[src/rtl/cae_dispatch_ctl_if.sv]
// Dispatcher, core-side and CSR signal bundle for cae_dispatch_ctl.
// The slave modport is the controller; the master modport is the host/core side.
interface cae_dispatch_ctl_if #(
    parameter int NUM_CORES = 4,
    parameter int GVT_W     = 14
);
    logic                       disp_inst_vld;
    logic [4:0]                 disp_inst;
    logic [17:0]                disp_aeg_idx;
    logic                       disp_aeg_rd;
    logic                       disp_aeg_wr;
    logic [63:0]                disp_aeg_wr_data;
    logic [17:0]                disp_aeg_cnt;
    logic [15:0]                disp_exception;
    logic                       disp_idle;
    logic                       disp_stall;
    logic                       disp_rtn_data_vld;
    logic [63:0]                disp_rtn_data;
    logic [47:0]                core_base_addr;
    logic                       core_start;
    logic                       core_run;
    logic [NUM_CORES-1:0]       core_done;
    logic [NUM_CORES*GVT_W-1:0] core_gvt;
    logic                       csr_wr_vld;
    logic                       csr_rd_vld;
    logic [15:0]                csr_address;
    logic [63:0]                csr_wr_data;
    logic                       csr_rd_ack;
    logic [63:0]                csr_rd_data;

    modport master (
        output disp_inst_vld, disp_inst, disp_aeg_idx, disp_aeg_rd, disp_aeg_wr,
               disp_aeg_wr_data, core_done, core_gvt, csr_wr_vld, csr_rd_vld,
               csr_address, csr_wr_data,
        input  disp_aeg_cnt, disp_exception, disp_idle, disp_stall, disp_rtn_data_vld,
               disp_rtn_data, core_base_addr, core_start, core_run, csr_rd_ack, csr_rd_data
    );

    modport slave (
        input  disp_inst_vld, disp_inst, disp_aeg_idx, disp_aeg_rd, disp_aeg_wr,
               disp_aeg_wr_data, core_done, core_gvt, csr_wr_vld, csr_rd_vld,
               csr_address, csr_wr_data,
        output disp_aeg_cnt, disp_exception, disp_idle, disp_stall, disp_rtn_data_vld,
               disp_rtn_data, core_base_addr, core_start, core_run, csr_rd_ack, csr_rd_data
    );
endinterface

[src/rtl/cae_dispatch_ctl.sv]
// Dispatch controller: AEG register file, start/run/finish sequencing of the
// attached cores, GVT minimum reduction, run-cycle counting and CSR readback.
module cae_dispatch_ctl #(
    parameter int NA        = 8,
    parameter int NB        = 3,
    parameter int NUM_CORES = 4,
    parameter int GVT_W     = 14,
    parameter int CNT_W     = 32
) (
    input logic               clk,
    input logic               i_reset,
    cae_dispatch_ctl_if.slave bus
);
    typedef enum logic [1:0] {
        IDLE     = 2'd0,
        START    = 2'd1,
        RUNNING  = 2'd2,
        FINISHED = 2'd3
    } state_t;

    state_t               state_r;
    logic                 start_r;
    logic                 core_start_r;
    logic                 core_run_r;
    logic [63:0]          aeg_r [NA];
    logic [NUM_CORES-1:0] done_r;
    logic [GVT_W-1:0]     cap_r [NUM_CORES];
    logic [CNT_W-1:0]     cnt_r;
    logic [15:0]          exc_r;
    logic                 rtn_vld_r;
    logic [63:0]          rtn_data_r;
    logic                 csr_ack_r;
    logic [63:0]          csr_data_r;

    logic                 start_cmd_s;
    logic                 bad_inst_s;
    logic                 idx_ok_s;
    logic                 bad_idx_s;
    logic [NB-1:0]        idx_s;
    logic                 running_s;
    logic                 all_done_s;
    logic                 abort_s;
    logic                 timeout_s;
    logic                 end_s;
    logic [CNT_W-1:0]     cnt_inc_s;
    logic [63:0]          gvt_min_s;
    logic                 unused_s;

    assign unused_s = ^bus.csr_wr_data;

    // Request decode, run-termination causes and the GVT minimum.
    always_comb begin
        start_cmd_s = bus.disp_inst_vld && (bus.disp_inst == 5'd0);
        bad_inst_s  = bus.disp_inst_vld && (bus.disp_inst != 5'd0);
        idx_ok_s    = (bus.disp_aeg_idx < 18'(NA));
        bad_idx_s   = (bus.disp_aeg_rd || bus.disp_aeg_wr) && !idx_ok_s;
        idx_s       = bus.disp_aeg_idx[NB-1:0];
        running_s   = (state_r == RUNNING);
        all_done_s  = running_s && (&(done_r | bus.core_done));
        abort_s     = running_s && bus.csr_wr_vld && (bus.csr_address == 16'h0002);
        cnt_inc_s   = (&cnt_r) ? cnt_r : cnt_r + CNT_W'(1);
        // The limit is the number of RUNNING cycles: compare the value the counter takes this cycle.
        timeout_s   = running_s && (aeg_r[2] != 64'd0) && (cnt_inc_s == aeg_r[2][CNT_W-1:0]);
        end_s       = all_done_s || abort_s || timeout_s;
        gvt_min_s   = {64{1'b1}};
        for (int i = 0; i < NUM_CORES; i++) begin
            if (done_r[i] && (64'(cap_r[i]) < gvt_min_s)) begin
                gvt_min_s = 64'(cap_r[i]);
            end else begin
                gvt_min_s = gvt_min_s;
            end
        end
    end

    // Run-control FSM with registered core strobes.
    always_ff @(posedge clk or posedge i_reset) begin
        if (i_reset) begin
            state_r      <= IDLE;
            core_start_r <= 1'b0;
            core_run_r   <= 1'b0;
        end else begin
            case (state_r)
                IDLE: begin
                    core_run_r <= 1'b0;
                    if (start_r) begin
                        state_r      <= START;
                        core_start_r <= 1'b1;
                    end else begin
                        core_start_r <= 1'b0;
                    end
                end
                START: begin
                    state_r      <= RUNNING;
                    core_start_r <= 1'b0;
                    core_run_r   <= 1'b1;
                end
                RUNNING: begin
                    core_start_r <= 1'b0;
                    if (end_s) begin
                        state_r    <= FINISHED;
                        core_run_r <= 1'b0;
                    end else begin
                        core_run_r <= 1'b1;
                    end
                end
                FINISHED: begin
                    state_r      <= IDLE;
                    core_start_r <= 1'b0;
                    core_run_r   <= 1'b0;
                end
                default: begin
                    state_r      <= IDLE;
                    core_start_r <= 1'b0;
                    core_run_r   <= 1'b0;
                end
            endcase
        end
    end

    // Per-core done latches, GVT captures and the saturating run counter.
    always_ff @(posedge clk or posedge i_reset) begin
        if (i_reset) begin
            done_r <= '0;
            cnt_r  <= '0;
            for (int i = 0; i < NUM_CORES; i++) begin
                cap_r[i] <= '0;
            end
        end else begin
            case (state_r)
                START: begin
                    done_r <= '0;
                    cnt_r  <= '0;
                end
                RUNNING: begin
                    cnt_r  <= cnt_inc_s;
                    done_r <= done_r | bus.core_done;
                    for (int i = 0; i < NUM_CORES; i++) begin
                        if (bus.core_done[i]) begin
                            cap_r[i] <= bus.core_gvt[i*GVT_W +: GVT_W];
                        end
                    end
                end
                default: begin
                    cnt_r <= cnt_r;
                end
            endcase
        end
    end

    // AEG file; the dispatcher write is last so it overrides the end-of-run results.
    always_ff @(posedge clk or posedge i_reset) begin
        if (i_reset) begin
            for (int i = 0; i < NA; i++) begin
                aeg_r[i] <= 64'd0;
            end
        end else begin
            if (state_r == FINISHED) begin
                aeg_r[1] <= gvt_min_s;
                aeg_r[3] <= 64'(cnt_r);
            end
            if (bus.disp_aeg_wr && idx_ok_s) begin
                aeg_r[idx_s] <= bus.disp_aeg_wr_data;
            end
        end
    end

    // Start capture, exception pulses and dispatcher/CSR read responses.
    always_ff @(posedge clk or posedge i_reset) begin
        if (i_reset) begin
            start_r    <= 1'b0;
            exc_r      <= 16'd0;
            rtn_vld_r  <= 1'b0;
            rtn_data_r <= 64'd0;
            csr_ack_r  <= 1'b0;
            csr_data_r <= 64'd0;
        end else begin
            start_r   <= start_cmd_s;
            exc_r     <= {12'd0,
                          abort_s && !all_done_s,
                          timeout_s && !all_done_s && !abort_s,
                          bad_idx_s,
                          bad_inst_s};
            rtn_vld_r <= bus.disp_aeg_rd;
            if (bus.disp_aeg_rd && idx_ok_s) begin
                rtn_data_r <= aeg_r[idx_s];
            end else begin
                rtn_data_r <= 64'd0;
            end
            csr_ack_r <= bus.csr_rd_vld;
            if (bus.csr_rd_vld) begin
                case (bus.csr_address)
                    16'd0:   csr_data_r <= {60'd0, 2'(state_r), 2'b00};
                    16'd1:   csr_data_r <= aeg_r[1];
                    16'd3:   csr_data_r <= 64'(cnt_r);
                    16'd4:   csr_data_r <= 64'(done_r);
                    default: csr_data_r <= 64'd0;
                endcase
            end else begin
                csr_data_r <= 64'd0;
            end
        end
    end

    assign bus.disp_aeg_cnt      = 18'(NA);
    assign bus.disp_exception    = exc_r;
    assign bus.disp_idle         = (state_r == IDLE) && !start_r;
    assign bus.disp_stall        = (state_r != IDLE) || start_r || start_cmd_s;
    assign bus.disp_rtn_data_vld = rtn_vld_r;
    assign bus.disp_rtn_data     = rtn_data_r;
    assign bus.core_base_addr    = aeg_r[0][47:0];
    assign bus.core_start        = core_start_r;
    assign bus.core_run          = core_run_r;
    assign bus.csr_rd_ack        = csr_ack_r;
    assign bus.csr_rd_data       = csr_data_r;
endmodule

[src/flat_wrapper.sv]
// flat-port wrapper written by rule: the top's interface ports become plain ports
module cae_dispatch_ctl_flat 
#(
    parameter int NA        = 8,
    parameter int NB        = 3,
    parameter int NUM_CORES = 4,
    parameter int GVT_W     = 14,
    parameter int CNT_W     = 32
)
  (clk, i_reset, bus_disp_inst_vld, bus_disp_inst, bus_disp_aeg_idx, bus_disp_aeg_rd, bus_disp_aeg_wr, bus_disp_aeg_wr_data, bus_core_done, bus_core_gvt, bus_csr_wr_vld, bus_csr_rd_vld, bus_csr_address, bus_csr_wr_data, bus_disp_aeg_cnt, bus_disp_exception, bus_disp_idle, bus_disp_stall, bus_disp_rtn_data_vld, bus_disp_rtn_data, bus_core_base_addr, bus_core_start, bus_core_run, bus_csr_rd_ack, bus_csr_rd_data);
  cae_dispatch_ctl_if #(.NUM_CORES(NUM_CORES), .GVT_W(GVT_W)) bus_i ();
  input logic clk;
  input logic i_reset;
  input wire logic [$bits(bus_i.disp_inst_vld)-1:0] bus_disp_inst_vld;
  input wire logic [$bits(bus_i.disp_inst)-1:0] bus_disp_inst;
  input wire logic [$bits(bus_i.disp_aeg_idx)-1:0] bus_disp_aeg_idx;
  input wire logic [$bits(bus_i.disp_aeg_rd)-1:0] bus_disp_aeg_rd;
  input wire logic [$bits(bus_i.disp_aeg_wr)-1:0] bus_disp_aeg_wr;
  input wire logic [$bits(bus_i.disp_aeg_wr_data)-1:0] bus_disp_aeg_wr_data;
  input wire logic [$bits(bus_i.core_done)-1:0] bus_core_done;
  input wire logic [$bits(bus_i.core_gvt)-1:0] bus_core_gvt;
  input wire logic [$bits(bus_i.csr_wr_vld)-1:0] bus_csr_wr_vld;
  input wire logic [$bits(bus_i.csr_rd_vld)-1:0] bus_csr_rd_vld;
  input wire logic [$bits(bus_i.csr_address)-1:0] bus_csr_address;
  input wire logic [$bits(bus_i.csr_wr_data)-1:0] bus_csr_wr_data;
  output wire logic [$bits(bus_i.disp_aeg_cnt)-1:0] bus_disp_aeg_cnt;
  output wire logic [$bits(bus_i.disp_exception)-1:0] bus_disp_exception;
  output wire logic [$bits(bus_i.disp_idle)-1:0] bus_disp_idle;
  output wire logic [$bits(bus_i.disp_stall)-1:0] bus_disp_stall;
  output wire logic [$bits(bus_i.disp_rtn_data_vld)-1:0] bus_disp_rtn_data_vld;
  output wire logic [$bits(bus_i.disp_rtn_data)-1:0] bus_disp_rtn_data;
  output wire logic [$bits(bus_i.core_base_addr)-1:0] bus_core_base_addr;
  output wire logic [$bits(bus_i.core_start)-1:0] bus_core_start;
  output wire logic [$bits(bus_i.core_run)-1:0] bus_core_run;
  output wire logic [$bits(bus_i.csr_rd_ack)-1:0] bus_csr_rd_ack;
  output wire logic [$bits(bus_i.csr_rd_data)-1:0] bus_csr_rd_data;
  assign bus_i.disp_inst_vld = bus_disp_inst_vld;
  assign bus_i.disp_inst = bus_disp_inst;
  assign bus_i.disp_aeg_idx = bus_disp_aeg_idx;
  assign bus_i.disp_aeg_rd = bus_disp_aeg_rd;
  assign bus_i.disp_aeg_wr = bus_disp_aeg_wr;
  assign bus_i.disp_aeg_wr_data = bus_disp_aeg_wr_data;
  assign bus_i.core_done = bus_core_done;
  assign bus_i.core_gvt = bus_core_gvt;
  assign bus_i.csr_wr_vld = bus_csr_wr_vld;
  assign bus_i.csr_rd_vld = bus_csr_rd_vld;
  assign bus_i.csr_address = bus_csr_address;
  assign bus_i.csr_wr_data = bus_csr_wr_data;
  assign bus_disp_aeg_cnt = bus_i.disp_aeg_cnt;
  assign bus_disp_exception = bus_i.disp_exception;
  assign bus_disp_idle = bus_i.disp_idle;
  assign bus_disp_stall = bus_i.disp_stall;
  assign bus_disp_rtn_data_vld = bus_i.disp_rtn_data_vld;
  assign bus_disp_rtn_data = bus_i.disp_rtn_data;
  assign bus_core_base_addr = bus_i.core_base_addr;
  assign bus_core_start = bus_i.core_start;
  assign bus_core_run = bus_i.core_run;
  assign bus_csr_rd_ack = bus_i.csr_rd_ack;
  assign bus_csr_rd_data = bus_i.csr_rd_data;
  cae_dispatch_ctl #(.NA(NA), .NB(NB), .NUM_CORES(NUM_CORES), .GVT_W(GVT_W), .CNT_W(CNT_W)) u_core (.clk(clk), .i_reset(i_reset), .bus(bus_i));
endmodule
[config.mk]
export PLATFORM = ihp-sg13g2
export DESIGN_NAME = cae_dispatch_ctl_flat
export DESIGN_NICKNAME = d
export VERILOG_FILES = /design/src/rtl/cae_dispatch_ctl_if.sv /design/src/rtl/cae_dispatch_ctl.sv /design/src/flat_wrapper.sv
export SDC_FILE = /design/constraint.sdc
export NUM_CORES = 2
export LEC_CHECK = 0
export BUFFER_PORTS_ARGS = -buffer_cell sg13g2_buf_4
export CAP_MARGIN = 40
export CORE_UTILIZATION = 42
export CTS_CLUSTER_DIAMETER = 120
export CTS_CLUSTER_SIZE = 6
export DETAILED_ROUTE_END_ITERATION = 10
export GPL_TIMING_DRIVEN = 0
export PLACE_DENSITY_LB_ADDON = 0.08
export SYNTH_ARGS = -nofsm -noshare
export SYNTH_HDL_FRONTEND = slang
export SYNTH_SLANG_ARGS = --single-unit
[constraint.sdc]
create_clock -name clk -period 16.9 [get_ports clk]
set_clock_uncertainty 0.2 [all_clocks]
set_input_delay 2.535 -clock clk [delete_from_list [all_inputs] [get_ports clk]]
set_output_delay 2.535 -clock clk [all_outputs]
set_load 0.01 [all_outputs]
* Word-level counts from Yosys, hierarchy flattened *
Index checks and enable logic that the tools add are counted.
Widths: inputs -> output; s select.

storage, ports and cells
  output and inout bits = 216
  bits in registers = 743
  word-level logic and storage cells = 111

operators by class
  equality and inequality tests = 10
  order comparisons = 6
  bitwise operators = 2
  reduce and logical (&&, ||, !) cells = 43
  add/subtract/negate cells = 1
  multiplexer cells = 26

operator list
  operator               number
  $mux 64                11
  $bwmux 512             1
  $mux 448               1
  $pmux 64 s4            1
  $bmux 64 s3            1
  $demux 64 s3           1
  $lt 14x64->1           3
  $pmux 32 s2            1
  $reduce_bool 64->1     1
  $add 32x1->32 const B  1
  $eq 16x2->1 const B    2
  $eq 32x32->1           1
  $mux 32                1
  $reduce_and 32->1      1
  $logic_and 1x1->1      18
  $lt 18x4->1 const B    1
  $eq 16x1->1 const B    1
  $eq 16x3->1 const B    1
  $logic_not 16->1       1
  $reduce_and 2->1       5
  $pmux 2 s4             1
  $pmux 4 s2             1
  $logic_not 5->1        1
  $logic_or 1x1->1       5
  19 further kinds       26

* Logic depth before layout (Yosys ltp) *
  word-level depth = 13
  mapped depth = 24

* Worst setup path after synthesis *
Ideal clock, no wire load.

  path kind = input to output
  start point = input port bus_disp_inst[4]
  end point = output port bus_disp_stall
  cell stages on the path = 4
  slack = 11190 ps
  path buffers = 0
  arrival = 2975 ps
  path through = nor4_1 -> nor2b_1 -> and2_1 -> nand2b_1

between the ends
  cells in the longest elaborated chain, start to end = 3

ends and longest elaborated chain
  element                 RTL line                 text
  from (decl)             flat_wrapper.sv:15       input wire logic [$bits(bus_i.disp_inst)-1:0] bus_disp_inst;
  $logic_not 5->1         cae_dispatch_ctl.sv:53   start_cmd_s = bus.disp_inst_vld && (bus.disp_inst == 5'd0);
  $logic_and 1x1->1       cae_dispatch_ctl.sv:53
  net u_core.start_cmd_s  cae_dispatch_ctl.sv:35   logic start_cmd_s;
  $logic_or 1x1->1        cae_dispatch_ctl.sv:207  assign bus.disp_stall = (state_r != IDLE) || start_r || start_cmd_s;
  to (decl)               flat_wrapper.sv:29       output wire logic [$bits(bus_i.disp_stall)-1:0] bus_disp_stall;

The timed path passes the listed nets, and every way through them passes these cells.

* Worst setup path after layout *
Same ends and word-level chain as after synthesis.

==> results.json <==
{
  "status": "finished, violations left",
  "violations": "fanout limit",
  "synth_cells": 3617,
  "fin_crit_ps": 5910,
  "cts_buffer_depth": 4,
  "die-area_um2": 181000,
  "maxSlewViolCount": 0,
  "setup_slack_ps": 10990,
  "grt_overflow_total": 0,
  "crit_start": "bus_disp_inst[4]",
  "postCtsHoldBufs": 0,
  "hold_class": "reg -> reg",
  "crit_fanout": 2,
  "worstHoldStart": "u_core.start_r",
  "synth_ff_type": "dfrbpq_1",
  "seq_area_frac_synth": 0.570,
  "wl_metal3_mm": 98.6,
  "fp.dieW_um": 425,
  "core-area_um2": 150000,
  "reg2reg_depth": 28,
  "nFillCells": 8206,
  "gp_congestion": 0.550,
  "drive_above_1_share": 0.140,
  "rsz0062_at_grt": "false",
  "start_util": 0.426,
  "p_clk_frac": 0.368,
  "dieHeight_um": 425,
  "dr.pass1.iters": 5,
  "vias": 31900,
  "max_freq_mhz": 169,
  "port_buffers": 337,
  "clk_latency_ps": 400,
  "seqPwrFrac": 0.454,
  "viasPerCell": 7.06,
  "ant_nets": 0,
  "crit_type": "in -> out",
  "leakage_nw": 5010,
  "layout.nets": 4755,
  "r2r-start": "u_core.done_r[0]",
  "hold_violations": 0,
  "synth.top_cells.by_area": "dfrbpq_1 (57%), o21ai_1 (6.6%), a22oi_1 (6.3%)",
  "crit_arrival_ps": 3170,
  "track_usage": 0.145,
  "synthToLayoutAreaGrowth_pct": 24.7,
  "cp-end-kind": "output port",
  "r2r_slack_ps": 12680,
  "drt_iter0_drc": 2761,
  "dp.cells": 4346,
  "ys_types": 43,
  "finalPower_mw": 5.93,
  "grt_pass1_wl_mm": 288,
  "htreeDepth": 5,
  "wl_mm": 208,
  "ioPinCount": 450,
  "cts_setup_buffers": 0,
  "synth_seq_cells": 743,
  "worst_slew_pin_slew_ps": 606,
  "synth_top_area_cell": "dfrbpq_1",
  "setup_violations": 0,
  "syn-cell-area_um2": 63900,
  "clock_sinks": 743,
  "rows": 102,
  "required_ps": 14160,
  "ys_top_cells_by_count": "dfrbpq_1 (743), nand2_1 (469), o21ai_1 (464)",
  "pre_cts_ws_ps": 10990,
  "holdPathStages": 2,
  "p_comb_frac": 0.178,
  "nWellTaps": 0,
  "p_sw_frac": 0.223,
  "ir_drop_uv": 1800,
  "drv_fanout": 1,
  "root_buffer": "buf_16",
  "syn_area_per_cell_um2": 17.7,
  "intPower_mw": 4.60,
  "power_switching_mw": 1.32,
  "worstReg2RegEnd": "u_core.aeg_r[384]",
  "post_cts_resized": 0,
  "synth-warning-count": 1,
  "synth_top_area_frac": 0.570,
  "wl_metal4_mm": 14.3,
  "maxCapViolCount": 0,
  "antenna_found_initial": 1,
  "cp-start-kind": "input pin",
  "instances_no_fill": 4524,
  "wire_per_inst_um": 46.0,
  "diodes": 0,
  "yosysMostFrequentCell": "dfrbpq_1",
  "path_clk_slew_ps": 20,
  "p_per_area_nw_per_um2": 74.4,
  "numCtsBuffers": 173,
  "cts_tree": "built",
  "fin_crit_sh": 0.349,
  "slew_headroom": 0.758,
  "grt_pass1_vias": 31600,
  "hold_end": "u_core.bus.core_start",
  "dp.final_hpwl_mm": 163,
  "drc": 0,
  "metal2_length_mm": 94.7,
  "grt_max_degree": 17
}
-- through the flow --
stage,instance area [um^2],util,hold WS [ps],setup TNS [ps]
global route,79600,0.531,91.7,0
finish,79600,0.531,71.8,0
detailed placement,71600,0.477,62.5,0
global placement,69000,0.459,63.1,-3061660
CTS,79600,0.531,71.1,0
floorplan,64100,-,48.4,0
-- cells by family (layout without fill, tap and decap cells) --
group,Yosys count,after routing,synth area share
muxes,182,182,0.0518
and+or+nand+nor,1015,1015,0.135
buffers and inverters,643,1522,0.0784
xor gates and xnor gates,46,46,0.0105
other,2,30,0.000227
AOI/OAI and AO/OA,986,986,0.154
DFF,743,743,0.570
-- area by class of cell --
type | instances | area, um^2 | share of cell area
repair buffers | 701 | 7530 | 0.0946
flip-flops and latches | 743 | 36400 | 0.457
clock inverters | 1 | 5.44 | 0.0000683
tie cells | 30 | 218 | 0.00273
clock buffers | 177 | 8030 | 0.101
multi-input cells | 2229 | 22400 | 0.282
inverters | 157 | 864 | 0.0108
plain buffers | 486 | 4140 | 0.0520
-- worst max-delay path, stage by stage --
cell and delay [ps]:
buf_4 60, nor4_1 150, nor2b_1 150, and2_1 110
nand2b_1 70, buf_4 100
-- routing by layer --
layer,GRT usage,vias to the layer above,part of all wire
Metal1,-,14900,-
Metal2,0.331,15600,0.45
Metal3,0.248,1430,0.47
Metal4,0.00879,34,0.068
Metal5,0.00106,-,0.0034
-- flip-flops by register name, indices dropped and copies added, names as in the netlist, 2 cells and up --
name                       flops
u_core.bus.csr_rd_data        64
u_core.done_r                  4
u_core.aeg_r                 464
u_core.state_r                 2
u_core.cnt_r                  32
u_core.bus.core_base_addr     48
u_core.bus.disp_exception      4
u_core.bus.disp_rtn_data      64
u_core.cap_r                  56
-- worst max-delay path by stage --
stage,slack (ps),to,depth (start not counted)
finish,10990,bus_disp_stall,6
global route,10940,bus_disp_stall,6
CTS,10990,bus_disp_stall,6
detailed placement,10990,bus_disp_stall,6
global placement,-4960,u_core.bus.disp_rtn_data[50],2
floorplan,1500,u_core.aeg_r[0],1
-- power by group through the flow --
stage          registers [mW]  logic (mW)  clock network [mW]
6_report                 2.69        1.05                2.18
5_1_grt                  2.70        1.15                2.24
4_1_cts                  2.69        1.05                2.17
3_5_place_dp             2.71        1.04                   0
3_3_place_gp             2.85       0.988                   0
2_1_floorplan            2.76       0.745                   0
-- cell usage in the layout (no fill, tap or decap), types with 34 or more instances in the layout --
master,count
a22oi_1,372
o21ai_1,464
buf_1,759
buf_16,178
buf_4,360
dfrbpq_1,743
nor3_1,37
buf_2,47
nor4_1,34
and2_1,84
inv_1,153
nand4_1,84
nand2_1,469
nand3_1,58
mux2_1,180
nor2_1,74
nor2b_1,93
a21oi_1,103
No activity file was read; power rests on OpenSTA's default activity.
